$ cat config.mk
export PLATFORM = asap7
export DESIGN_NAME = md_audio_mixer
export DESIGN_NICKNAME = d
export VERILOG_FILES = /design/src/rtl/md_audio_mixer.sv
export SDC_FILE = /design/constraint.sdc
export NUM_CORES = 1
export LEC_CHECK = 0
export BUFFER_PORTS_ARGS = -buffer_cell BUFx2_ASAP7_75t_R
export CAP_MARGIN = 20
export CORE_MARGIN = 1.2
export CORE_UTILIZATION = 55
export CORNER = WC
export CTS_CLUSTER_DIAMETER = 30
export DETAILED_ROUTE_END_ITERATION = 10
export PLACE_DENSITY = 0.78
export SLEW_MARGIN = 20
export SYNTH_ARGS = -nofsm -noshare
export SYNTH_HDL_FRONTEND = slang
export SYNTH_SLANG_ARGS = --single-unit
$ cat constraint.sdc
# times in ps, capacitances in fF
create_clock -name MCLK -period 1885 [get_ports MCLK]
set_input_delay 471.25 -clock MCLK [delete_from_list [all_inputs] [get_ports MCLK]]
set_output_delay 471.25 -clock MCLK [all_outputs]
set_load 1 [all_outputs]
$ cat src/rtl/md_audio_mixer.sv
// Time-multiplexed stereo mixer: one channel per MCLK through a shared MAC, saturated signed output.
// Define MIX_LPF_EN to add a one-pole low-pass filter per side after saturation (adds one cycle of latency).
module md_audio_mixer #(
  parameter int CH        = 4,
  parameter int IN_W      = 16,
  parameter int GAIN_W    = 8,
  parameter int OUT_W     = 16,
  parameter int LPF_SHIFT = 2
) (
  input  logic                   MCLK,
  input  logic                   SRES,
  input  logic                   sample_stb,
  input  logic [CH*IN_W-1:0]     ch_data,
  input  logic [CH-1:0]          ch_offbin,
  input  logic [CH*GAIN_W-1:0]   gain_l,
  input  logic [CH*GAIN_W-1:0]   gain_r,
  output logic [OUT_W-1:0]       out_l,
  output logic [OUT_W-1:0]       out_r,
  output logic                   out_valid,
  output logic                   clip_l,
  output logic                   clip_r,
  output logic                   busy,
  output logic                   overrun
);

  localparam int IDX_W  = (CH > 1) ? $clog2(CH) : 1;
  localparam int ACC_W  = IN_W + GAIN_W + $clog2(CH) + 1;
  localparam int PROD_W = IN_W + GAIN_W + 2;
  localparam int EXT_W  = (ACC_W > OUT_W) ? ACC_W : OUT_W + 1;

  localparam logic signed [EXT_W-1:0] SAT_MAX = {{(EXT_W-OUT_W+1){1'b0}}, {(OUT_W-1){1'b1}}};
  localparam logic signed [EXT_W-1:0] SAT_MIN = {{(EXT_W-OUT_W+1){1'b1}}, {(OUT_W-1){1'b0}}};

  if (CH < 1 || OUT_W < IN_W || LPF_SHIFT < 0) begin : gBadCfg
    $error("md_audio_mixer: illegal parameter combination");
  end

  typedef enum logic [1:0] {
    IDLE,
    SUM,
    OUT
`ifdef MIX_LPF_EN
    , FILT
`endif
  } state_t;

  state_t                   state_q, state_d;
  logic [IDX_W-1:0]         idx_q;
  logic [CH*IN_W-1:0]       data_q;
  logic [CH-1:0]            offbin_q;
  logic [CH*GAIN_W-1:0]     gainL_q, gainR_q;
  logic signed [ACC_W-1:0]  accL_q, accR_q;
  logic [OUT_W-1:0]         outL_q, outR_q;
  logic                     clipL_q, clipR_q, overrun_q;

  logic [IN_W-1:0]          selData;
  logic                     selOffbin;
  logic [GAIN_W-1:0]        selGainL, selGainR;
  logic signed [IN_W:0]     sampleS;
  logic signed [PROD_W-1:0] prodL, prodR;
  logic signed [ACC_W-1:0]  accLNext, accRNext;
  logic [OUT_W:0]           satL, satR;
  logic                     lastCh;

  // Floor-shift back to unity scale, then clamp; MSB of the result flags clipping.
  function automatic logic [OUT_W:0] saturate(input logic signed [ACC_W-1:0] acc);
    logic signed [ACC_W-1:0] sh;
    logic signed [EXT_W-1:0] ext;
    sh  = acc >>> (GAIN_W - 1);
    ext = EXT_W'(sh);
    if (ext > SAT_MAX)      return {1'b1, SAT_MAX[OUT_W-1:0]};
    else if (ext < SAT_MIN) return {1'b1, SAT_MIN[OUT_W-1:0]};
    else                    return {1'b0, ext[OUT_W-1:0]};
  endfunction

  always_comb begin
    selData   = '0;
    selOffbin = 1'b0;
    selGainL  = '0;
    selGainR  = '0;
    for (int c = 0; c < CH; c++) begin
      if (idx_q == IDX_W'(c)) begin
        selData   = data_q[c*IN_W +: IN_W];
        selOffbin = offbin_q[c];
        selGainL  = gainL_q[c*GAIN_W +: GAIN_W];
        selGainR  = gainR_q[c*GAIN_W +: GAIN_W];
      end
    end
  end

  // Subtracting 2^(IN_W-1) from offset-binary is the same as inverting its MSB.
  assign sampleS  = selOffbin ? {~selData[IN_W-1], ~selData[IN_W-1], selData[IN_W-2:0]}
                              : {selData[IN_W-1], selData};
  assign prodL    = PROD_W'(sampleS) * PROD_W'($signed({1'b0, selGainL}));
  assign prodR    = PROD_W'(sampleS) * PROD_W'($signed({1'b0, selGainR}));
  assign accLNext = accL_q + ACC_W'(prodL);
  assign accRNext = accR_q + ACC_W'(prodR);
  assign satL     = saturate(accLNext);
  assign satR     = saturate(accRNext);
  assign lastCh   = (idx_q == IDX_W'(CH - 1));

  always_ff @(posedge MCLK or negedge SRES) begin
    if (!SRES) state_q <= IDLE;
    else       state_q <= state_d;
  end

  always_comb begin
    state_d = state_q;
    case (state_q)
      IDLE:    if (sample_stb) state_d = SUM;
      SUM:     if (lastCh) state_d = OUT;
`ifdef MIX_LPF_EN
      OUT:     state_d = FILT;
      FILT:    state_d = IDLE;
`else
      OUT:     state_d = IDLE;
`endif
      default: state_d = IDLE;
    endcase
  end

`ifdef MIX_LPF_EN
  logic [OUT_W-1:0] satL_q, satR_q;
  logic             satClipL_q, satClipR_q;

  function automatic logic [OUT_W-1:0] lpfStep(input logic [OUT_W-1:0] y, input logic [OUT_W-1:0] x);
    logic signed [OUT_W:0] diff;
    diff = $signed({x[OUT_W-1], x}) - $signed({y[OUT_W-1], y});
    diff = diff >>> LPF_SHIFT;
    return y + diff[OUT_W-1:0];
  endfunction
`endif

  always_ff @(posedge MCLK or negedge SRES) begin
    if (!SRES) begin
      idx_q     <= '0;
      data_q    <= '0;
      offbin_q  <= '0;
      gainL_q   <= '0;
      gainR_q   <= '0;
      accL_q    <= '0;
      accR_q    <= '0;
      outL_q    <= '0;
      outR_q    <= '0;
      clipL_q   <= 1'b0;
      clipR_q   <= 1'b0;
      overrun_q <= 1'b0;
`ifdef MIX_LPF_EN
      satL_q     <= '0;
      satR_q     <= '0;
      satClipL_q <= 1'b0;
      satClipR_q <= 1'b0;
`endif
    end else begin
      overrun_q <= sample_stb && (state_q != IDLE);
      case (state_q)
        IDLE: begin
          if (sample_stb) begin
            data_q   <= ch_data;
            offbin_q <= ch_offbin;
            gainL_q  <= gain_l;
            gainR_q  <= gain_r;
            accL_q   <= '0;
            accR_q   <= '0;
            idx_q    <= '0;
          end
        end
        SUM: begin
          accL_q <= accLNext;
          accR_q <= accRNext;
          idx_q  <= idx_q + 1'b1;
          // The final sum is saturated on the fly so results are registered on entry to OUT.
          if (lastCh) begin
`ifdef MIX_LPF_EN
            satL_q     <= satL[OUT_W-1:0];
            satR_q     <= satR[OUT_W-1:0];
            satClipL_q <= satL[OUT_W];
            satClipR_q <= satR[OUT_W];
`else
            outL_q  <= satL[OUT_W-1:0];
            outR_q  <= satR[OUT_W-1:0];
            clipL_q <= satL[OUT_W];
            clipR_q <= satR[OUT_W];
`endif
          end
        end
`ifdef MIX_LPF_EN
        OUT: begin
          outL_q  <= lpfStep(outL_q, satL_q);
          outR_q  <= lpfStep(outR_q, satR_q);
          clipL_q <= satClipL_q;
          clipR_q <= satClipR_q;
        end
`endif
        default: ;
      endcase
    end
  end

  assign out_l   = outL_q;
  assign out_r   = outR_q;
  assign clip_l  = clipL_q;
  assign clip_r  = clipR_q;
  assign overrun = overrun_q;
  assign busy    = (state_q != IDLE);
`ifdef MIX_LPF_EN
  assign out_valid = (state_q == FILT);
`else
  assign out_valid = (state_q == OUT);
`endif

endmodule

==> out/results.ini, run 1 <==
[run_status]
run_status=finished clean

[die]
die_area_um2=717
die_w_um=26.8
ios=172
core-area_um2=584
num_rows=89
die_h_um=26.8
initial_core_util_pct=56.0

[drt]
wl_um=6650
drtAntennaViolNets=0
routed_via_density=7.27
top_layer=M5
drtIter0Drc=582
vias=22146
dr_wl_m4_um=871
routed-wl-m3_um=3300
drt-pass1-iter-count=4
wl_m2_um=2360
wl_per_cell_um=2.18
drc=0

[timing]
setup_slack_ps=58.0
finClkSkew_ps=11.6
worst_pin_slew_ps=275
fin_crit_ps=1827
post-route-period-util_pct=96.9
setup_violations=0
slew_violations=0
slew_headroom_pct=14.0
rsz0062_at_grt=false
hold_ws_ps=83.3
timing.setup.tns_ps=0
hold_viol=0
timing.fmax_mhz=547

[synth]
ys_warn_count=1
synth.distinct_cells=48
syn-instance-count=2554
seq_area_frac_synth_pct=26.1
synthesis.area_um2=327
synth-seq-cells=225
ys.flop_type=DFFASRHQNx1
syn_avg_cell_area_um2=0.128
async_flop_share_pct=100

[cts]
root_buffer=BUFx8
cts_tree=done
cts_buffer_depth=3
worstSkewPairLatency_ps=124
clkTransAtPathRegs_ps=24
numCtsBuffers=15
cts_hold_buf=0
cts_resized=0
cts_htree_levels=1
clock_sinks=225

[placed_design]
dpl-instance-area_um2=345
gp_congestion=0.599
dpl.hpwl_um=5360
port_buffers=171
dp_slack_ps=51.6

[global_routing]
grt_overflow=0
grt_pass1_wl_um=10700
grt_start_max_net_pins=96
first_global_vias=20785
grt_usage_pct=11.3

[setup_path]
crit_arrival_ps=1908
cp_top_family=compound AO/OA/AOI/OAI gates
slowest_delay_ps=120
startpoint_type=register
crit_top_cell=FAx1
crit_type=register to register
critPathCaptureType=register
path_buf_inv=7
required_ps=1966
crit_fanout=49
critPathSlowestCell=FAx1

[job]
cap_violations=0

[layout]
antennaDiodeCount=0
drive_above_1_share_pct=32.0
final_area_um2=353
fin_nets=3216
syn_to_final_growth_pct=7.94
fill_cells=3002

[worst_hold_path]
hp-class=register to register

## metrics by stage
stage / util, % / cells
floorplan: - / 2778
global placement: 59.0 / 3002
detailed placement: 59.0 / 3006
CTS: 60.0 / 3032
global route: 60.4 / 3045
finish: 60.4 / 3045
## final cells by class
cell class | instances | area (um^2) | share of cell area, %
tie cells | 225 | 9.84 | 2.79
flip-flops and latches | 225 | 85.3 | 24.2
multi-input cells | 1704 | 208 | 58.9
clock inverters | 8 | 1.33 | 0.376
clock buffers | 18 | 4.72 | 1.34
inverters | 453 | 19.9 | 5.64
repair buffers | 234 | 18.8 | 5.34
well taps | 178 | 5.19 | 1.47
## per-layer routing
| metal | vias up | track usage (%) |
|---|---|---|
| M6 | 0 | 0 |
| M7 | - | 0 |
| M4 | 101 | 2.39 |
| M1 | 7883 | - |
| M3 | 1530 | 23.0 |
| M2 | 12632 | 28.6 |
| M5 | 0 | 1.31 |
## worst paths after layout
kind,cells past startpoint,slack (ps),to,start
max in group asynchronous,3,1164,out_l[8],SRES
worst min-delay path,1,83,out_r[5],out_r[5]
min in group asynchronous,1,359,data_q[58],SRES
worst max-delay path,32,58,out_r[7],idx_q[0]
worst max register to register,32,58,out_r[7],idx_q[0]
worst min register to register,1,83,out_r[5],out_r[5]
## registers in the layout, indices dropped and copies added, names as in the netlist
signal / cells
idx_q: 2
gainR_q: 32
data_q: 64
accL_q: 27
overrun: 1
accR_q: 27
state_q: 2
gainL_q: 32
clip_r: 1
out_r: 16
out_l: 16
clip_l: 1
offbin_q: 4
## cell usage after synthesis (2+ instances only)
cell / instances / area (um^2)
INVx1: 451 / 19.7
FAx1: 223 / 45.5
AO22x1: 10 / 1.31
XNOR2x2: 111 / 17.8
AO21x1: 177 / 15.5
XOR2x2: 67 / 10.7
NAND2x2: 3 / 0.437
OA22x2: 4 / 0.583
AND3x1: 49 / 4.29
BUFx3: 7 / 0.612
AND4x1: 14 / 1.43
MAJx2: 55 / 7.22
AND2x2: 216 / 18.9
AOI211x1: 8 / 1.40
AO31x2: 2 / 0.467
AOI21x1: 25 / 2.92
OAI22x1: 27 / 3.94
AND5x1: 3 / 0.350
BUFx2: 148 / 10.8
XNOR2x1: 9 / 1.57
OR3x1: 24 / 2.10
AOI22x1: 25 / 3.65
OR5x1: 2 / 0.233
NAND2x1: 196 / 17.1
AO22x2: 12 / 1.75
OA21x2: 49 / 5.00
DFFASRHQNx1: 225 / 85.3
NOR2x1: 167 / 14.6
OAI21x1: 39 / 4.55
BUFx6f: 13 / 1.90
NAND3x1: 4 / 0.642
AO32x1: 32 / 3.73
AO211x2: 25 / 5.83
OA211x2: 42 / 4.90
OA31x2: 6 / 1.31
AND2x4: 3 / 0.437
OR2x2: 59 / 5.16
NOR3x1: 6 / 0.962
OR4x1: 5 / 0.510
AO221x1: 2 / 0.292
BUFx12f: 2 / 0.525
## placed cells by master, fill, tap and decap left out, drive strengths merged
cell type	netlist	layout
CKINVDC	0	2
NAND3	4	4
NAND2	199	199
AND3	49	49
AOI21	25	25
XOR2	67	67
MAJ	55	55
OAI22	27	27
OR4	5	5
AO221	2	2
TIEHI	1	225
AO22	22	22
OAI21	39	39
NOR3	6	6
XNOR2	120	120
OA31	6	6
AO32	32	32
AO21	178	178
AOI22	25	25
AO211	25	25
OR2	59	59
OR3	24	24
DFFASRHQN	225	225
OA22	4	4
AND2	219	219
AND5	3	3
INV	453	459
AOI221	1	1
BUF	171	252
AND4	14	14
OA222	1	1
NOR2	167	167
OA21	49	49
AO31	2	2
FA	223	223
OA211	42	42
OR5	2	2
AOI211	8	8
## cells by family (layout without fill, tap and decap cells)
| logic type | Yosys count | after routing | synth area share [%] |
|---|---|---|---|
| DFF | 225 | 225 | 26.1 |
| other | 1 | 225 | 0.0134 |
| xor gates and xnor gates | 187 | 187 | 9.22 |
| and+or+nand+nor | 751 | 751 | 20.6 |
| adders and majority gates | 278 | 278 | 16.1 |
| buffers and inverters | 624 | 713 | 10.4 |
| AOI/OAI and AO/OA | 488 | 488 | 17.6 |
## worst reg2reg max path, delay by kind of cell, from the launching register on
family / cells / stage delay [ps]
compound gates: 12 / 505
xor+xnor: 1 / 47
fa+ha+maj: 6 / 475
buf+inv: 7 / 357
flops: 1 / 118
simple gates: 6 / 283
## repair_timing
item,CTS,global route
setup buffers,0,3
hold endpoints to repair,0,0
endpoints found under the setup margin,0,16
Power of run 1 is not shown: default switching activity piles up to over one toggle a cycle in this logic, so the estimate is an artifact.
==> inputs of run 2 (changes only) <==
ABC_AREA = 1   (was unset)
==> run 2 against run 1 <==
Against the previous run: sequential share of layout area fell by 0.28 points; cell area is 1.2% higher; critical endpoint is now out_r[12]; global-route usage increased by 0.21 points; register-to-register slack better by 41 ps; critical path depth up 5; flip-flop and latch count unchanged; synthesized cell count grew 7.0%; synthesized area grew 1.1%.
==> out/results.ini, run 2 <==
[run_status]
run_status=finished clean

[setup_path]
required_ps=1969
crit_arrival_ps=1870
r2r_slack_ps=99
r2r_start=idx_q[1]
cp_top_family=compound AO/OA/AOI/OAI gates
crit_type=register to register
critPathCaptureType=register
slowest_delay_ps=125
path_buf_inv=9
reg2reg_depth=37
crit_fanout=14
critPathSlowestCell=DFFASRHQNx1
crit_top_cell=AO21x1
r2r_end=out_r[12]
startpoint_type=register

[drt]
drt-pass1-iter-count=4
drc=0
wl_um=6900
drtIter0Drc=644
vias=22790
drtAntennaViolNets=0
wl_per_cell_um=2.15
routed_via_density=7.08

[synth]
synth.distinct_cells=40
synthesis.area_um2=331
yosysMostFrequentCell=INVx1
ys_warn_count=1
ys.flop_type=DFFASRHQNx1
seq_area_frac_synth_pct=25.8
synth-seq-cells=225
synth_area_leaders=DFFASRHQNx1, FAx1, NOR2x1
syn-instance-count=2732
synth.top_cell.area_share_pct=25.8
synth_top_cell_by_area=DFFASRHQNx1
synth_common_cells=INVx1, NOR2x1, DFFASRHQNx1
async_flop_share_pct=100
syn_avg_cell_area_um2=0.121

[layout]
layout_commonest_cell=INVx1
largest_reg_flops=64
antennaDiodeCount=0
fin_nets=3388
regMostFlops=data_q
drive_above_1_share_pct=21.9
reg.largest.list=data_q: 64 flops, gainL_q: 32 flops, gainR_q: 32 flops
final_util_pct=60.0
fill_cells=2990
final_cell_mix=INVx1, NOR2x1, DFFASRHQNx1, TIEHIx1, FAx1
final_cells=3218
syn_to_final_growth_pct=7.95

[die]
die_w_um=26.9
ios=172
die_area_um2=724
num_rows=90
die_h_um=26.9
core-area_um2=594
initial_core_util_pct=55.6

[cts]
numCtsBuffers=15
cts_tree=done
worstSkewPairLatency_ps=121
root_buffer=BUFx8
clkTransAtPathRegs_ps=22
cts_buffer_depth=3
cts_htree_levels=1
cts_hold_buf=0
clock_sinks=225

[timing]
rsz0062_at_grt=false
hold_viol=0
slew_violations=0
post-route-period-util_pct=94.7
setup_violations=0
timing.setup.tns_ps=0
worst_pin_slew_ps=263
finClkSkew_ps=11.6
fin_crit_ps=1786
timing.fmax_mhz=560
slew_headroom_pct=17.8

[global_routing]
grt_pass1_wl_um=11100
grt_usage_pct=11.5
grt_overflow=0
grt_start_max_net_pins=102
first_global_vias=21435

[worst_hold_path]
whs_path_depth=1
hold_end=out_l[15]
min_from=out_l[15]
hp-class=register to register

[placed_design]
gp_congestion=0.594
port_buffers=171
dpl.hpwl_um=5660
place_inst=3179

[job]
cap_violations=0

## run 2: changes by cell type after synthesis, moves of 60 or more
cell,change
NOR2x1,+190
INVx1,+131
AOI21x1,+88
XNOR2x2,-84
XOR2x2,+82
AND2x2,-60
## run 2: kinds of logic (layout without fill, tap and decap cells)
kind of cell / Yosys count / in the layout / synth area share, %
other cells: 1 / 225 / 0.0132
flops: 225 / 225 / 25.8
fa+ha+maj: 228 / 228 / 14.0
buf+inv: 754 / 836 / 11.7
xor+xnor: 177 / 177 / 8.59
compound gates: 571 / 571 / 18.6
simple gates: 776 / 776 / 21.3
## run 2: worst reg2reg max path: cells and delay by family, from the launching register on
family,cells,stage delay [ps]
fa+ha+maj,4,300
xor+xnor,2,129
buf+inv,9,407
flops,1,125
simple gates,10,337
compound gates,12,454
## run 2: layer usage
metal,routed length [um],track usage (%),vias up
M2,2360,28.4,12779
M6,0,0,0
M4,941,2.85,125
M5,113,1.35,2
M3,3490,23.8,1703
M1,-,-,8181
M7,0,0,-
## run 2: how the worst max path moves through the flow
stage / from / end / slack [ps] / cells after the start
final: idx_q[1] / out_r[12] / 99 / 37
after floorplan: idx_q[1] / out_r[10] / 195 / 32
after CTS: idx_q[0] / clip_r / 9 / 31
after global placement: idx_q[0] / clip_r / 49 / 31
after global routing: idx_q[1] / out_r[12] / 24 / 37
after detailed placement: idx_q[0] / clip_r / 9 / 31
## run 2: per-stage QoR
| step | setup slack (ps) | area [um^2] | hold slack (ps) |
|---|---|---|---|
| after global placement | 48.6 | 348 | 83.3 |
| after CTS | 9.04 | 354 | 85.4 |
| after detailed placement | 8.90 | 349 | 85.6 |
| after global routing | 23.5 | 357 | 88.4 |
| final | 99.2 | 357 | 84.4 |
| after floorplan | 195 | 340 | 79.4 |
## run 2: final cells by class
class | instances | area, um^2 | share of cell area [%]
tie | 225 | 9.84 | 2.76
tap | 180 | 5.25 | 1.47
clock buffer | 21 | 5.25 | 1.47
timing repair buffer | 220 | 18.2 | 5.09
multi-input combinational | 1752 | 207 | 57.9
clock inverter | 4 | 0.379 | 0.106
inverter | 591 | 26.1 | 7.30
sequential | 225 | 85.3 | 23.9
## run 2: timing repair
action	4_1_cts	5_1_grt
setup buffers	0	6
endpoints found under the setup margin	0	13
gates resized for setup	0	1
endpoints found under the hold margin	0	0
Power of run 2 is left out for the same reason.
==> inputs of run 3 (changes only) <==
CELL_PAD_IN_SITES_DETAIL_PLACEMENT = 1   (was unset)
CELL_PAD_IN_SITES_GLOBAL_PLACEMENT = 2   (was unset)
CORE_UTILIZATION = 37   (was 55)
CTS_BUF_LIST = BUFx4_ASAP7_75t_R BUFx8_ASAP7_75t_R   (was unset)
PLACE_DENSITY = unset   (was 0.78)
PLACE_DENSITY_LB_ADDON = 0.1   (was unset)
==> run 3 against run 2 <==
Against the previous run: clock skew is 1.3 ps higher; count of clock-buffer cells in the layout is 28 higher; cell count is 4.3% higher; first-iteration DRC count is 14% lower; non-clock buffer count is 8 higher; register-to-register slack worse by 13 ps; routed wire length is 21% higher; via count is 0.30% lower; global-route usage is 1.8 points lower; critical path type unchanged; critical endpoint is now clip_r; largest cell class unchanged.
==> out/results.ini, run 3 (synthesized netlist as in run 2, its figures left out) <==
[placed_design]
dp_slack_ps=67.2
gp_congestion=0.573
place_inst=3287
dpl.hpwl_um=6750
port_buffers=171

[setup_path]
startpoint_type=register
crit_arrival_ps=1883
reg2reg_depth=31
required_ps=1970
r2r_start=idx_q[0]
critPathCaptureType=register
slowest_delay_ps=157
crit_top_cell=NAND2x1
critPathSlowestCell=FAx1
crit_type=register to register
cp_top_family=simple AND/OR/NAND/NOR gates
r2r_end=clip_r
crit_fanout=12
path_buf_inv=7
r2r_slack_ps=87

[timing]
rsz0062_at_grt=false
setup_slack_ps=86.7
timing.setup.tns_ps=0
slew_headroom_pct=14.9
hold_viol=0
worst_pin_slew_ps=272
setup_violations=0
timing.fmax_mhz=556
finClkSkew_ps=12.9
fin_crit_ps=1798
slew_violations=0
post-route-period-util_pct=95.4

[layout]
largest_reg_flops=64
final_cell_mix=INVx1, NOR2x1, DFFASRHQNx1, TIEHIx1, FAx1
regMostFlops=data_q
final_cells=3355
layout_commonest_cell=INVx1
fin_nets=3415
fill_cells=5816
syn_to_final_growth_pct=9.95
antennaDiodeCount=0
reg.largest.list=data_q: 64 flops, gainL_q: 32 flops, gainR_q: 32 flops
drive_above_1_share_pct=22.9

[global_routing]
first_global_vias=22104
grt_pass1_wl_um=12900
grt_usage_pct=9.77
grt_start_max_net_pins=82
grt_overflow=0

[die]
die_h_um=32.3
die_area_um2=1040
num_rows=110
die_w_um=32.3
initial_core_util_pct=37.3
core-area_um2=885
ios=172

[cts]
cts_hold_buf=0
cts_tree=done
cts_buffer_depth=3
clkTransAtPathRegs_ps=21
clock_sinks=225
root_buffer=BUFx8
cts_htree_levels=2
numCtsBuffers=34
worstSkewPairLatency_ps=125

[drt]
drt-pass1-iter-count=4
drc=0
drtIter0Drc=552
vias=22721
wl_um=8380
drtAntennaViolNets=0
wl_per_cell_um=2.50
routed_via_density=6.77

[worst_hold_path]
hold_end=out_l[15]
hp-class=register to register
whs_path_depth=1
min_from=out_l[15]

[run_status]
run_status=finished clean

[job]
cap_violations=0

## run 3: cell count changes in the layout (fill, tap and decap cells not counted), sizes merged
cell | previous run | this run
CKINVDC | 0 | 1
BUF | 241 | 277
INV | 595 | 599
## run 3: area by class of cell
class | instances | area [um^2] | share of cell area, %
tie | 225 | 9.84 | 2.71
timing repair buffer | 228 | 18.6 | 5.11
sequential | 225 | 85.3 | 23.5
inverter | 591 | 26.1 | 7.17
multi-input combinational | 1752 | 207 | 56.8
tap | 276 | 8.05 | 2.21
clock inverter | 9 | 0.977 | 0.269
clock buffer | 49 | 8.06 | 2.22
## run 3: worst register-to-register path, delay by kind of cell, from the launching register on
| kind | cells | stage delay (ps) |
|---|---|---|
| AND/OR/NAND/NOR | 14 | 486 |
| flip-flops | 1 | 145 |
| buffers and inverters | 7 | 388 |
| XOR/XNOR | 2 | 148 |
| adder cells (fa/ha/maj) | 4 | 474 |
| AO/OA/AOI/OAI | 4 | 123 |
## run 3: routing by layer
layer  share of wire [%]  GRT usage, %  wire length, um
M2                    45          25.4             3730
M6                     0             0                0
M3                    46          18.9             3900
M5                   1.9          1.30              156
M7                     0             0                0
M4                   7.1          2.29              597
## run 3: repair_timing
item / 4_1_cts / 5_1_grt
resized for setup: 0 / 2
endpoints found under the setup margin: 0 / 16
setup buffers: 0 / 4
endpoints found under the hold margin: 0 / 0
## run 3: worst max path at each step
| stage | start | endpoint | slack (ps) | depth (start not counted) |
|---|---|---|---|---|
| 3_5_place_dp | idx_q[0] | clip_r | 67 | 35 |
| 3_3_place_gp | idx_q[0] | clip_r | 62 | 30 |
| 2_1_floorplan | idx_q[1] | out_r[10] | 195 | 32 |
| 5_1_grt | idx_q[0] | clip_r | 5 | 37 |
| 6_report | idx_q[0] | clip_r | 87 | 31 |
| 4_1_cts | idx_q[1] | clip_r | 63 | 36 |
## run 3: stage by stage
step | util, % | area [um^2] | hold WS, ps
after floorplan | - | 340 | 79.4
after global placement | 39.7 | 352 | 83.3
after detailed placement | 39.8 | 353 | 83.8
after CTS | 40.8 | 362 | 84.0
after global routing | 41.1 | 363 | 88.3
final | 41.1 | 363 | 82.7
Power of run 3 is left out for the same reason.
